==> src/rtl/baggage_drop_ctrl.sv <==
// baggage_drop_ctrl: captures a height sample, takes its 4-bit integer root serially, then drops, rejects as cold, or reports locked.
module baggage_drop_ctrl #(
  parameter int HOLD_CYCLES = 16
) (
  input  logic       clk,
  input  logic       rst,
  input  logic       start_i,
  input  logic [7:0] height_i,
  input  logic [3:0] t_lim_i,
  input  logic       drop_en_i,
  output logic       busy_o,
  output logic       done_o,
  output logic [3:0] t_act_o,
  output logic [1:0] status_o,
  output logic       drop_active_o
);
  typedef enum logic [1:0] {IDLE, CALC, DECIDE, DROP} state_t;
  state_t state_q, state_d;
  logic [7:0] height_q, height_d, cnt_q, cnt_d, sq;
  logic [3:0] tlim_q, tlim_d, root_q, root_d, tact_q, tact_d, trial;
  logic [1:0] bit_q, bit_d, status_q, status_d;
  logic       en_q, en_d, done_q, done_d, accept;
  always_ff @(posedge clk) begin
    if (rst) begin
      state_q  <= IDLE;
      height_q <= '0;
      tlim_q   <= '0;
      en_q     <= 1'b0;
      root_q   <= '0;
      bit_q    <= '0;
      cnt_q    <= '0;
      tact_q   <= '0;
      status_q <= '0;
      done_q   <= 1'b0;
    end else begin
      state_q  <= state_d;
      height_q <= height_d;
      tlim_q   <= tlim_d;
      en_q     <= en_d;
      root_q   <= root_d;
      bit_q    <= bit_d;
      cnt_q    <= cnt_d;
      tact_q   <= tact_d;
      status_q <= status_d;
      done_q   <= done_d;
    end
  end
  always_comb begin
    state_d = (state_q == IDLE)   ? (start_i ? CALC : IDLE) :
              (state_q == CALC)   ? ((bit_q == 2'd0) ? DECIDE : CALC) :
              (state_q == DECIDE) ? ((en_q && root_q <= tlim_q) ? DROP : IDLE) :
                                    ((!drop_en_i || cnt_q == 8'd0) ? IDLE : DROP);
  end
  // trial fits in 4 bits, so its square never exceeds 225 and 8 bits suffice
  always_comb begin
    accept   = (state_q == IDLE) && start_i;
    trial    = root_q | (4'd1 << bit_q);
    sq       = {4'd0, trial} * {4'd0, trial};
    height_d = accept ? height_i : height_q;
    tlim_d   = accept ? t_lim_i : tlim_q;
    en_d     = accept ? drop_en_i : en_q;
    root_d   = accept ? 4'd0 : (state_q == CALC && sq <= height_q) ? trial : root_q;
    bit_d    = accept ? 2'd3 : (state_q == CALC) ? bit_q - 2'd1 : bit_q;
    tact_d   = accept ? 4'd0 : (state_q == DECIDE) ? root_q : tact_q;
    status_d = accept ? 2'd0 :
               (state_q == DECIDE) ? (!en_q ? 2'd3 : (root_q > tlim_q) ? 2'd1 : 2'd2) :
               (state_q == DROP && !drop_en_i) ? 2'd3 : status_q;
    cnt_d    = (state_q == DECIDE) ? 8'(HOLD_CYCLES - 1) :
               (state_q == DROP && cnt_q != 8'd0) ? cnt_q - 8'd1 : cnt_q;
    done_d   = (state_q != IDLE) && (state_d == IDLE);
  end
  always_comb begin
    busy_o        = state_q != IDLE;
    done_o        = done_q;
    t_act_o       = tact_q;
    status_o      = status_q;
    drop_active_o = state_q == DROP;
  end
endmodule
==> config.mk <==
export PLATFORM = asap7
export DESIGN_NAME = baggage_drop_ctrl
export DESIGN_NICKNAME = d
export VERILOG_FILES = /design/src/rtl/baggage_drop_ctrl.sv
export SDC_FILE = /design/constraint.sdc
export NUM_CORES = 1
export LEC_CHECK = 0
export ABC_AREA = 1
export ABC_CLOCK_PERIOD_IN_PS = 190
export BUFFER_PORTS_ARGS = -buffer_cell BUFx2_ASAP7_75t_R
export CAP_MARGIN = 20
export CORE_MARGIN = 0.75
export CORE_UTILIZATION = 53
export CORNER = BC
export CTS_CLUSTER_DIAMETER = 15
export DETAILED_ROUTE_END_ITERATION = 8
export GPL_TIMING_DRIVEN = 0
export PLACE_DENSITY_LB_ADDON = 0.1
export SYNTH_ARGS = -nofsm -noshare
export SYNTH_HDL_FRONTEND = slang
export SYNTH_SLANG_ARGS = --single-unit
==> constraint.sdc <==
# times in ps, capacitances in fF
create_clock -name clk -period 190 [get_ports clk]
set_input_delay 28.5 -clock clk [delete_from_list [all_inputs] [get_ports clk]]
set_output_delay 28.5 -clock clk [all_outputs]
set_load 10 [all_outputs]
Yosys cells after proc, flatten, opt, wreduce, memory -nomap -nowiden

Cells that the tools add are included.
W data, S select, Z words.

Bits of input ports: 16
Output and inout bits: 9
Bits in registers: 36

Eq/ne operators: 3
Multiply operators: 1
Magnitude comparators: 3
Reductions and logical operators: 19
Mux-type cells: 15
$add $sub $neg: 2
Bitwise logic cells: 1
Shifts and indexed selects: 1

Operators by type and width:

| cell                  | number |
|---|---|
| $mux W2               | 12 |
| $le A8 B8 Y1          | 1 |
| $logic_not A8 Y1      | 1 |
| $mul A4 B4 Y8         | 1 |
| $mux W4               | 2 |
| $reduce_bool A2 Y1    | 4 |
| $reduce_bool A8 Y1    | 1 |
| $sub A8 B1 Y8 const B | 1 |
| $logic_and A1 B1 Y1   | 6 |
| $logic_not A2 Y1      | 3 |
| $eq A2 B2 Y1 const B  | 2 |
| $gt A4 B4 Y1          | 1 |
| $le A4 B4 Y1          | 1 |
| $or A4 B4 Y4          | 1 |
| $reduce_or A2 Y1      | 2 |
| $shl A1 B2 Y4 const A | 1 |
| $eq A2 B1 Y1 const B  | 1 |
| $sub A2 B1 Y2 const B | 1 |
| $logic_not A1 Y1      | 1 |
| $logic_or A1 B1 Y1    | 1 |
| $mux W1               | 1 |

Longest topological paths before layout

Gate-level depths: netlist (run 1).

Depth in word-level cells: 8
Gate-level depth with buffers: 10
Gate-level depth less buffers: 9

Worst setup path after synthesis (run 1)

Ideal clock, no wire load.

Path kind: register to register
Start: reg cnt_q[0]
End: reg cnt_q[5]
Data arrival time: 181.4 ps
Slack: -5.9 ps
Buffers on the path: 1
Cell stages (with the launch flop): 8
Cells stage by stage: DFFHQNx1 -> AND2x2 -> AND4x1 -> AND3x1 -> AOI21x1 -> BUFx3 -> OR2x2 -> AOI21x1

Cells in the longest elaborated chain, start to end: 2
Elaborated cells between the ends (all ways): 3

Ends and longest elaborated chain:

| what                                                  | RTL line | RTL |
|---|---|---|
| from (decl)                                           | 19       | `logic [7:0] height_q, height_d, cnt_q, cnt_d, sq;` |
| from (signal assigned)                                | 42       | `cnt_q <= cnt_d;` |
| branches (longest 2 deep; another with $sub A8 B1 Y8) | -        |  |

Several ways; the timed one is not identified.
A chain may end at the register's enable or synchronous reset.

Final worst setup path (run 1)

Start: reg bit_q[0]
End: reg root_q[3]

Cells in the longest elaborated chain, start to end: 5

Ends and longest elaborated chain:

| what                   | RTL line | RTL |
|---|---|---|
| from (decl)            | 21       | `logic [1:0] bit_q, bit_d, status_q, status_d;` |
| from (signal assigned) | 41       | `bit_q <= bit_d;` |
| $shl A1 B2 Y4 (*)      | 57       | `trial = root_q \| (4'd1 << bit_q);` |
| $or A4 B4 Y4 (*)       | 57       |  |
| $mul A4 B4 Y8          | 58       | `sq = {4'd0, trial} * {4'd0, trial};` |
| $le A8 B8 Y1           | 62       | `root_d = accept ? 4'd0 : (state_q == CALC && sq <= height_q) ? trial : root_q;` |
| $logic_and A1 B1 Y1    | 62       |  |
| to (signal assigned)   | 40       | `root_q <= root_d;` |
| to (decl)              | 20       | `logic [3:0] tlim_q, tlim_d, root_q, root_d, tact_q, tact_d, trial;` |

Mark *: on every way between the ends. The rest lies on a longest branch, timed or not.

==> results of run 1 <==
cell type report:
| cell class | count | area, um2 |
|---|---|---|
| Fill cell | 318 | 18.5 |
| Multi-Input combinational cell | 149 | 15.7 |
| Sequential cell | 36 | 10.5 |
| Timing Repair Buffer | 51 | 4.01 |
| Inverter | 34 | 1.57 |
| Tap cell | 54 | 1.57 |
| Buffer | 10 | 0.977 |
| Clock buffer | 7 | 0.598 |
| Clock inverter | 1 | 0.0729 |
critical path, stage by stage (launching register included):
cell and delay, ps:
DFFHQNx1 41, BUFx6f 18, INVx5 6, OAI21x1 17, BUFx3 20, NOR2x1 8, OAI21x1 12, NAND3x1 14
OAI21x1 12, AOI21x1 10, OAI21x1 17, AOI21x1 12
path summary, 6_finish.rpt:
kind	end	slack (ps)	depth (start not counted)
max	root_q[3]	-7	11
min	en_q	5	2
max reg2reg	root_q[3]	-7	11
min reg2reg	root_q[2]	41	1
through the flow:
step	area [um2]	setup slack, ps	total power, uW	instances	setup TNS, ps
detailed placement	32.0	-15.2	572	307	-157
floorplan	28.7	-4.02	545	229	-16.1
global route	35.0	-15.1	784	342	-59.2
finish	35.0	-6.65	760	342	-23.4
CTS	33.8	-4.62	749	327	-14.8
global placement	32.0	-14.3	570	307	-148
registers in the layout, indices dropped and copies added, names as in the netlist:
name      flops
t_act_o       4
tlim_q        4
en_q          1
state_q       2
status_o      2
bit_q         2
done_o        1
cnt_q         8
height_q      8
root_q        4
report_power, final:
part | internal (uW) | switching, uW | leakage [uW] | total [uW]
Clock | 63.7 | 101 | 0.000440 | 165
Combinational | 120 | 145 | 0.0157 | 265
Sequential | 313 | 16.0 | 0.00586 | 329
repair_timing:
action	4_1_cts	5_1_grt
hold buffers	0	12
setup endpoints to repair	19	21
gates resized for setup	1	4
pin swaps	12	5
cloned	0	0
hold endpoints to repair	0	12
setup buffers	12	3
layer usage:
layer / wire length [um] / part of all wire / GRT usage
M6: 0 / 0 / 0
M3: 237 / 0.52 / 0.169
M7: 0 / 0 / 0
M2: 176 / 0.39 / 0.153
M4: 29 / 0.064 / 0.0299
M5: 13 / 0.029 / 0.0229
layout by cell type, fill, tap and decap left out, drive strengths merged, types with 5 or more instances in the layout:
| cell | n |
|---|---|
| NOR2 | 21 |
| INV | 35 |
| AOI21 | 39 |
| AO21 | 13 |
| AND2 | 11 |
| BUF | 68 |
| OAI21 | 15 |
| NAND3 | 5 |
| NAND2 | 10 |
| DFFHQN | 36 |
| OA21 | 17 |
cell families after synthesis:
logic type / share of synthesized area
buf+inv: 0.0855
fa+ha+maj: 0.00458
flops: 0.366
simple gates: 0.195
xor+xnor: 0.0112
compound gates: 0.337
synthesized netlist by cell type, types with 5 or more instances:
| cell | count | share of area |
|---|---|---|
| AOI21x1 | 39 | 0.16 |
| DFFHQNx1 | 36 | 0.37 |
| BUFx2 | 6 | 0.015 |
| NAND2x1 | 9 | 0.027 |
| INVx1 | 33 | 0.050 |
| NAND3x1 | 5 | 0.028 |
| OA21x2 | 17 | 0.061 |
| OAI21x1 | 15 | 0.061 |
| AND2x2 | 11 | 0.034 |
| NOR2x1 | 21 | 0.064 |
| AO21x1 | 13 | 0.040 |
==> results.tsv, run 1 <==
metric	value	unit
Die ar.	78.4	um2
top_reg_cell synth	DFFHQNx1	
dpl hpwl	353	um
quantity of I/O buffers inserted on ports	24	
final slew viol count	0	
Max-slew headroom	0.793	
Syn Inst Count	229	
drt first pass iters	3	
starting DRC count in detailed routing	19	
Slew @ Worst Pin	66.2	ps
final worst setup slack	-6.65	ps
clk_skew	2.88	ps
Syn Nets	245	
DR vias	2003	
Via-to-Cell Ratio	5.86	
die height	8.85	um
maximum level of the CTS H-tree	2	
RSZ-0062 raised after global routing	yes	
clk slew on worst S/H paths	26	ps
Nets	303	
Tmin final	197	ps
Placer Congestion	0.535	
worst r2r src	bit_q[0]	
Hold Path Origin	drop_en_i	
vias in the first global route	1902	
Hold Slack	4.91	ps
first-pass GRT wire length	775	um
DRT Wirelength	456	um
GR Overflow Total	0	
Crit. End Element	register	
Ys Warns	1	
library cells used by synthesis	24	
Critical Path RT	220	ps
Post-Synthesis Cell Area	28.7	um2
Startpoint Class	register	
final hold violations	0	
final setup fails	4	
syn avg cell area	0.125	um2
CTS Buf Count	5	
asr flop ratio synth	0	
core area	53.5	um2
chip width	8.85	um
PwrDens	21700	mW/mm2
outcome	finished, violations left	
Final Util	0.654	
post-route ant nets	0	
clock tree buffer depth	2	
area delta synth->final	22.3	%
CP arrival	226	ps
DRC violations left	0	
critical path type	register to register	
Initial Util	0.535	
Placement Rows	27	
share of cells above drive strength 1	0.392	
period utilization	1.04	
Max Cap Viol	0	
clk root buf	BUFx2	
Seq/Total Area, Yosys	0.366	
clock sink count	36	
type of the tightest min-delay check	primary input to register	
worst-skew pair later-pin latency	39	ps
number of synthesized register bits	36	
largest net degree at the start of global routing	12	
Leak	0.0220	uW
CTS tree	built	
Peak Freq	5.09	GHz
crit path from	bit_q[0]	
routed length per placed instance	1.33	um
failing checks	setup timing	
gr usage total	0.0779	
# IOs	25	
peak supply drop	0.00410	V
Antenna diodes	0	
Max Fanout on Critical Path	5	
Note: power is estimated with default switching activity, not from simulation.
==> run 2, diff against run 1 <==
- ABC_AREA: 1 -> unset
- HOLD_SLACK_MARGIN: unset -> 12.0
- TNS_END_PERCENT: unset -> 10
==> results.tsv, run 2 <==
metric	value	unit
outcome	finished, violations left	
failing checks	setup timing	
RR Endpoint	root_q[0]	
Crit path largest cell delay	41	ps
vias in the first global route	1970	
largest net degree at the start of global routing	13	
post-route ant nets	0	
Tmin final	210	ps
Max Fanout on Critical Path	8	
FF-to-FF path depth	8	
Max Cap Viol	0	
Antenna diodes	0	
clk_skew	4.26	ps
CP arrival	251	ps
asr flop ratio synth	0	
Initial Util	0.556	
register area	10.5	um2
Crit. End Element	register	
chip width	8.83	um
dpl hpwl	371	um
die height	8.83	um
DR vias	2129	
starting DRC count in detailed routing	35	
Final Instance Area	34.2	um2
quantity of I/O buffers inserted on ports	23	
period utilization	1.11	
top_reg_cell synth	DFFHQNx1	
Startpoint Class	register	
GR Overflow Total	0	
Placement Rows	26	
Hold Path Depth	3	
Leak	0.0229	uW
crit path max-delay cell type	DFFHQNx1	
area share of the largest cell type after synthesis	0.369	
Worst Hold End	state_q[1]	
total negative slack	-80.4	ps
Seq/Total Area, Yosys	0.369	
DRT Wirelength	510	um
first-pass GRT wire length	856	um
CTS tree	built	
RSZ-0062 raised after global routing	yes	
Hold Path Origin	rst	
Via-to-Cell Ratio	6.72	
final slew viol count	0	
DRC violations left	0	
commonest non-fill, non-tap cell in the layout	BUFx2	
core area	51.2	um2
Nets	280	
multi-input gate area in the final layout	15.6	um2
clock tree buffer depth	2	
number of synthesized register bits	36	
gr usage total	0.0855	
top cells by area, synth	DFFHQNx1 37%, OA211x2 10%, NAND2x1 4.6%, AND3x1 4.3%, INVx1 4.0%	
maximum level of the CTS H-tree	2	
cell with the most instances after synthesis	DFFHQNx1	
worst r2r src	root_q[1]	
critical-path cell list	BUFx6f, AND2x2, OR3x1, AND3x1, OR4x1, MAJx2, AO221x1, AO32x1	
clk slew on worst S/H paths	28	ps
overall power	1130	uW
critical path type	register to register	
Peak Freq	4.75	GHz
Slew @ Worst Pin	40.8	ps
# IOs	25	
Commonest cells post-synth	36 x DFFHQNx1, 26 x INVx1, 25 x OA211x2, 15 x NAND2x1, 14 x AND3x1	
Syn Nets	238	
top flop regs	cnt_q x8, height_q x8	
syn avg cell area	0.128	um2
final setup fails	4	
leading area contributor after synthesis	DFFHQNx1	
Die ar.	77.9	um2
Hold Slack	13.5	ps
Placer Congestion	0.517	
# fillers	292	
peak supply drop	0.00566	V
clk root buf	BUFx2	
Ys Warns	1	
Max-slew headroom	0.872	
area delta synth->final	20.2	%
Top Family by Delay on Critical Path	simple AND/OR/NAND/NOR gates	
routed length per placed instance	1.61	um
worst-skew pair later-pin latency	40	ps
final worst setup slack	-20.5	ps
Critical Path RT	230	ps
Syn Inst Count	222	
CTS Buf Count	5	
type of the tightest min-delay check	primary input to register	
drt first pass iters	4	
worst path buffer plus inverter count	1	
final hold violations	0	
Post-Synthesis Cell Area	28.4	um2
PwrDens	33100	mW/mm2
r2r setup slk	-20	ps
most frequent cells in the layout	43 x BUFx2, 34 x DFFHQNx1, 25 x OA211x2, 22 x INVx1	
Final Util	0.668	
clock sink count	36	
Placed Area	31.8	um2
library cells used by synthesis	31	
share of cells above drive strength 1	0.468	
[run 2: repair_timing]
item | CTS | global route
pin swaps | 1 | 2
hold buffers | 10 | 0
resized for setup | 7 | 6
setup endpoints to repair | 10 | 12
setup buffers | 2 | 0
hold endpoints to repair | 13 | 0
[run 2: tightest hold or removal path: stages]
cell and delay [ps]:
BUFx2 10, BUFx2 17, NOR3x1 9
[run 2: area by class of cell]
| type | count | share of cell area |
|---|---|---|
| plain buffers | 13 | 0.0401 |
| multi-input cells | 145 | 0.457 |
| well taps | 52 | 0.0443 |
| clock inverters | 1 | 0.00213 |
| repair buffers | 35 | 0.0793 |
| inverters | 28 | 0.0396 |
| clock buffers | 7 | 0.0303 |
| flip-flops and latches | 36 | 0.308 |
[run 2: how the worst max path moves through the flow]
stage,from,end,cells past startpoint
global route,bit_q[1],root_q[1],8
detailed placement,state_q[1],state_q[0],7
floorplan,bit_q[0],root_q[0],8
global placement,root_q[3],root_q[1],7
finish,root_q[1],root_q[0],8
CTS,bit_q[1],root_q[2],8
[run 2: logic make-up after synthesis]
group | share of synthesized area
adders and majority gates | 0.0185
DFF | 0.369
xor gates and xnor gates | 0.0338
buffers and inverters | 0.0887
and+or+nand+nor | 0.247
AOI/OAI and AO/OA | 0.243
[run 2: report_power, final]
group / internal [uW] / total [uW] / switching (uW) / leakage, uW
Sequential: 361 / 402 / 40.7 / 0.00594
Combinational: 230 / 481 / 250 / 0.0160
Clock: 144 / 248 / 104 / 0.000951
Total: 735 / 1130 / 396 / 0.0229
[run 2: routing by layer]
metal | up-vias | wire length [um] | global-route usage | part of all wire
M5 | 0 | 7 | 0.0185 | 0.014
M3 | 120 | 226 | 0.157 | 0.44
M4 | 13 | 54 | 0.0309 | 0.11
M6 | 0 | 0 | 0 | 0
M7 | - | 0 | 0 | 0
M1 | 869 | - | - | -
M2 | 1127 | 221 | 0.210 | 0.43
[run 2: metrics by stage]
stage	instances	setup slack, ps
final	317	-20.5
after detailed placement	297	-25.9
after global routing	317	-28.1
after global placement	297	-27.0
after floorplan	222	-14.2
after CTS	317	-18.8
==> run 3, diff against run 2 <==
- ABC_CLOCK_PERIOD_IN_PS: 190 -> unset
- CORE_UTILIZATION: 53 -> 32
- PLACE_DENSITY: unset -> 0.56
- PLACE_DENSITY_LB_ADDON: 0.1 -> unset
==> results.tsv, run 3 (same netlist as run 2, synthesis figures left out) <==
metric	value	unit
outcome	finished, violations left	
failing checks	setup timing	
drt first pass iters	2	
RR Endpoint	root_q[0]	
Nets	281	
Placer Congestion	0.537	
most frequent cells in the layout	43 x BUFx2, 34 x DFFHQNx1, 25 x OA211x2, 22 x INVx1	
critical path type	register to register	
Via-to-Cell Ratio	6.42	
final hold violations	0	
vias in the first global route	2033	
Leak	0.0230	uW
# IOs	25	
overall power	1140	uW
CTS tree	built	
DRC violations left	0	
top flop regs	cnt_q x8, height_q x8	
Crit path largest cell delay	41	ps
multi-input gate area in the final layout	15.7	um2
Hold Path Depth	3	
worst path buffer plus inverter count	1	
DRT Wirelength	552	um
layer carrying the most global-route usage	M2	
type of the tightest min-delay check	primary input to register	
register area	10.5	um2
Max Cap Viol	0	
worst r2r src	root_q[1]	
post-place setup slack	-29.2	ps
Critical Path RT	229	ps
clock tree buffer depth	2	
final worst setup slack	-22.6	ps
starting DRC count in detailed routing	37	
dpl hpwl	415	um
CP arrival	251	ps
Tmin final	213	ps
clk root buf	BUFx2	
Max Fanout on Critical Path	8	
Die ar.	119	um2
die height	10.9	um
Top Family by Delay on Critical Path	simple AND/OR/NAND/NOR gates	
core area	86.3	um2
clk_skew	3.17	ps
Antenna diodes	0	
commonest non-fill, non-tap cell in the layout	BUFx2	
Initial Util	0.330	
maximum level of the CTS H-tree	2	
r2r setup slk	-23	ps
quantity of I/O buffers inserted on ports	23	
Placement Rows	34	
CTS Buf Count	5	
largest net degree at the start of global routing	13	
worst-skew pair later-pin latency	39	ps
share of cells above drive strength 1	0.477	
M3 Resource Use GR	0.112	
DR vias	2145	
M4 Usage GRT	0.0163	
post-route ant nets	0	
Worst Hold End	state_q[1]	
clk slew on worst S/H paths	26	ps
GR Overflow Total	0	
grt M2 use	0.138	
final slew viol count	0	
clock sink count	36	
gr usage total	0.0583	
first-pass GRT wire length	915	um
area delta synth->final	22.3	%
RSZ-0062 raised after global routing	yes	
FF-to-FF path depth	8	
critical-path cell list	BUFx6f, AND2x2, OR3x1, AND3x1, OR4x1, MAJx2, AO221x1, AO32x1	
period utilization	1.12	
Crit. End Element	register	
Max-slew headroom	0.850	
# fillers	462	
routed length per placed instance	1.65	um
chip width	10.9	um
Hold Path Origin	rst	
final setup fails	4	
Peak Freq	4.70	GHz
peak supply drop	0.00606	V
crit path max-delay cell type	DFFHQNx1	
Slew @ Worst Pin	48.0	ps
PwrDens	32700	mW/mm2
Final Util	0.403	
Startpoint Class	register	
[run 3: layer usage]
| layer | wire length [um] | up-vias |
|---|---|---|
| M1 | - | 872 |
| M2 | 245 | 1167 |
| M3 | 255 | 90 |
| M4 | 38 | 16 |
| M5 | 12 | 0 |
| M6 | 0 | 0 |
| M7 | 0 | - |
[run 3: worst max path at each step]
stage | from | to | slack, ps | cells after the start
2_1_floorplan | bit_q[0] | root_q[0] | -14 | 8
3_3_place_gp | state_q[1] | done_o | -29 | 7
3_5_place_dp | state_q[1] | done_o | -29 | 7
4_1_cts | root_q[1] | root_q[0] | -21 | 8
5_1_grt | bit_q[0] | root_q[2] | -28 | 8
6_report | root_q[1] | root_q[0] | -23 | 8
[run 3: area by class of cell]
class / count / share of cell area
multi-input combinational: 145 / 0.451
sequential: 36 / 0.303
timing repair buffer: 36 / 0.0813
buffer: 13 / 0.0377
inverter: 28 / 0.0386
tap: 68 / 0.0570
clock inverter: 1 / 0.00210
clock buffer: 7 / 0.0298
[run 3: per-stage QoR]
stage                     instance area [um2]  hold WS (ps)  TNS [ps]  std cells
after floorplan                          28.6          38.9      -130        222
after global placement                   32.3          41.2      -219        313
after detailed placement                 32.3          40.6      -216        313
after CTS                                34.6          12.9      -102        334
after global routing                     34.8          14.2      -116        334
final                                    34.8          15.4     -86.8        334
[run 3: where the power goes]
part | total (uW) | internal, uW | switching [uW]
logic | 488 | 233 | 254
registers | 401 | 361 | 40.3
clock network | 248 | 144 | 104
total | 1140 | 738 | 399
[run 3: repair_timing]
item,in CTS,in global routing
gates resized for setup,7,7
hold buffers,10,0
endpoints found under the hold margin,13,0
endpoints found under the setup margin,9,16
setup buffers,3,0
pin swaps,1,1
[run 3: worst min-delay path, delay by kind of cell]
kind | cells | cell delay, ps
and+or+nand+nor | 1 | 10
buffers and inverters | 2 | 28
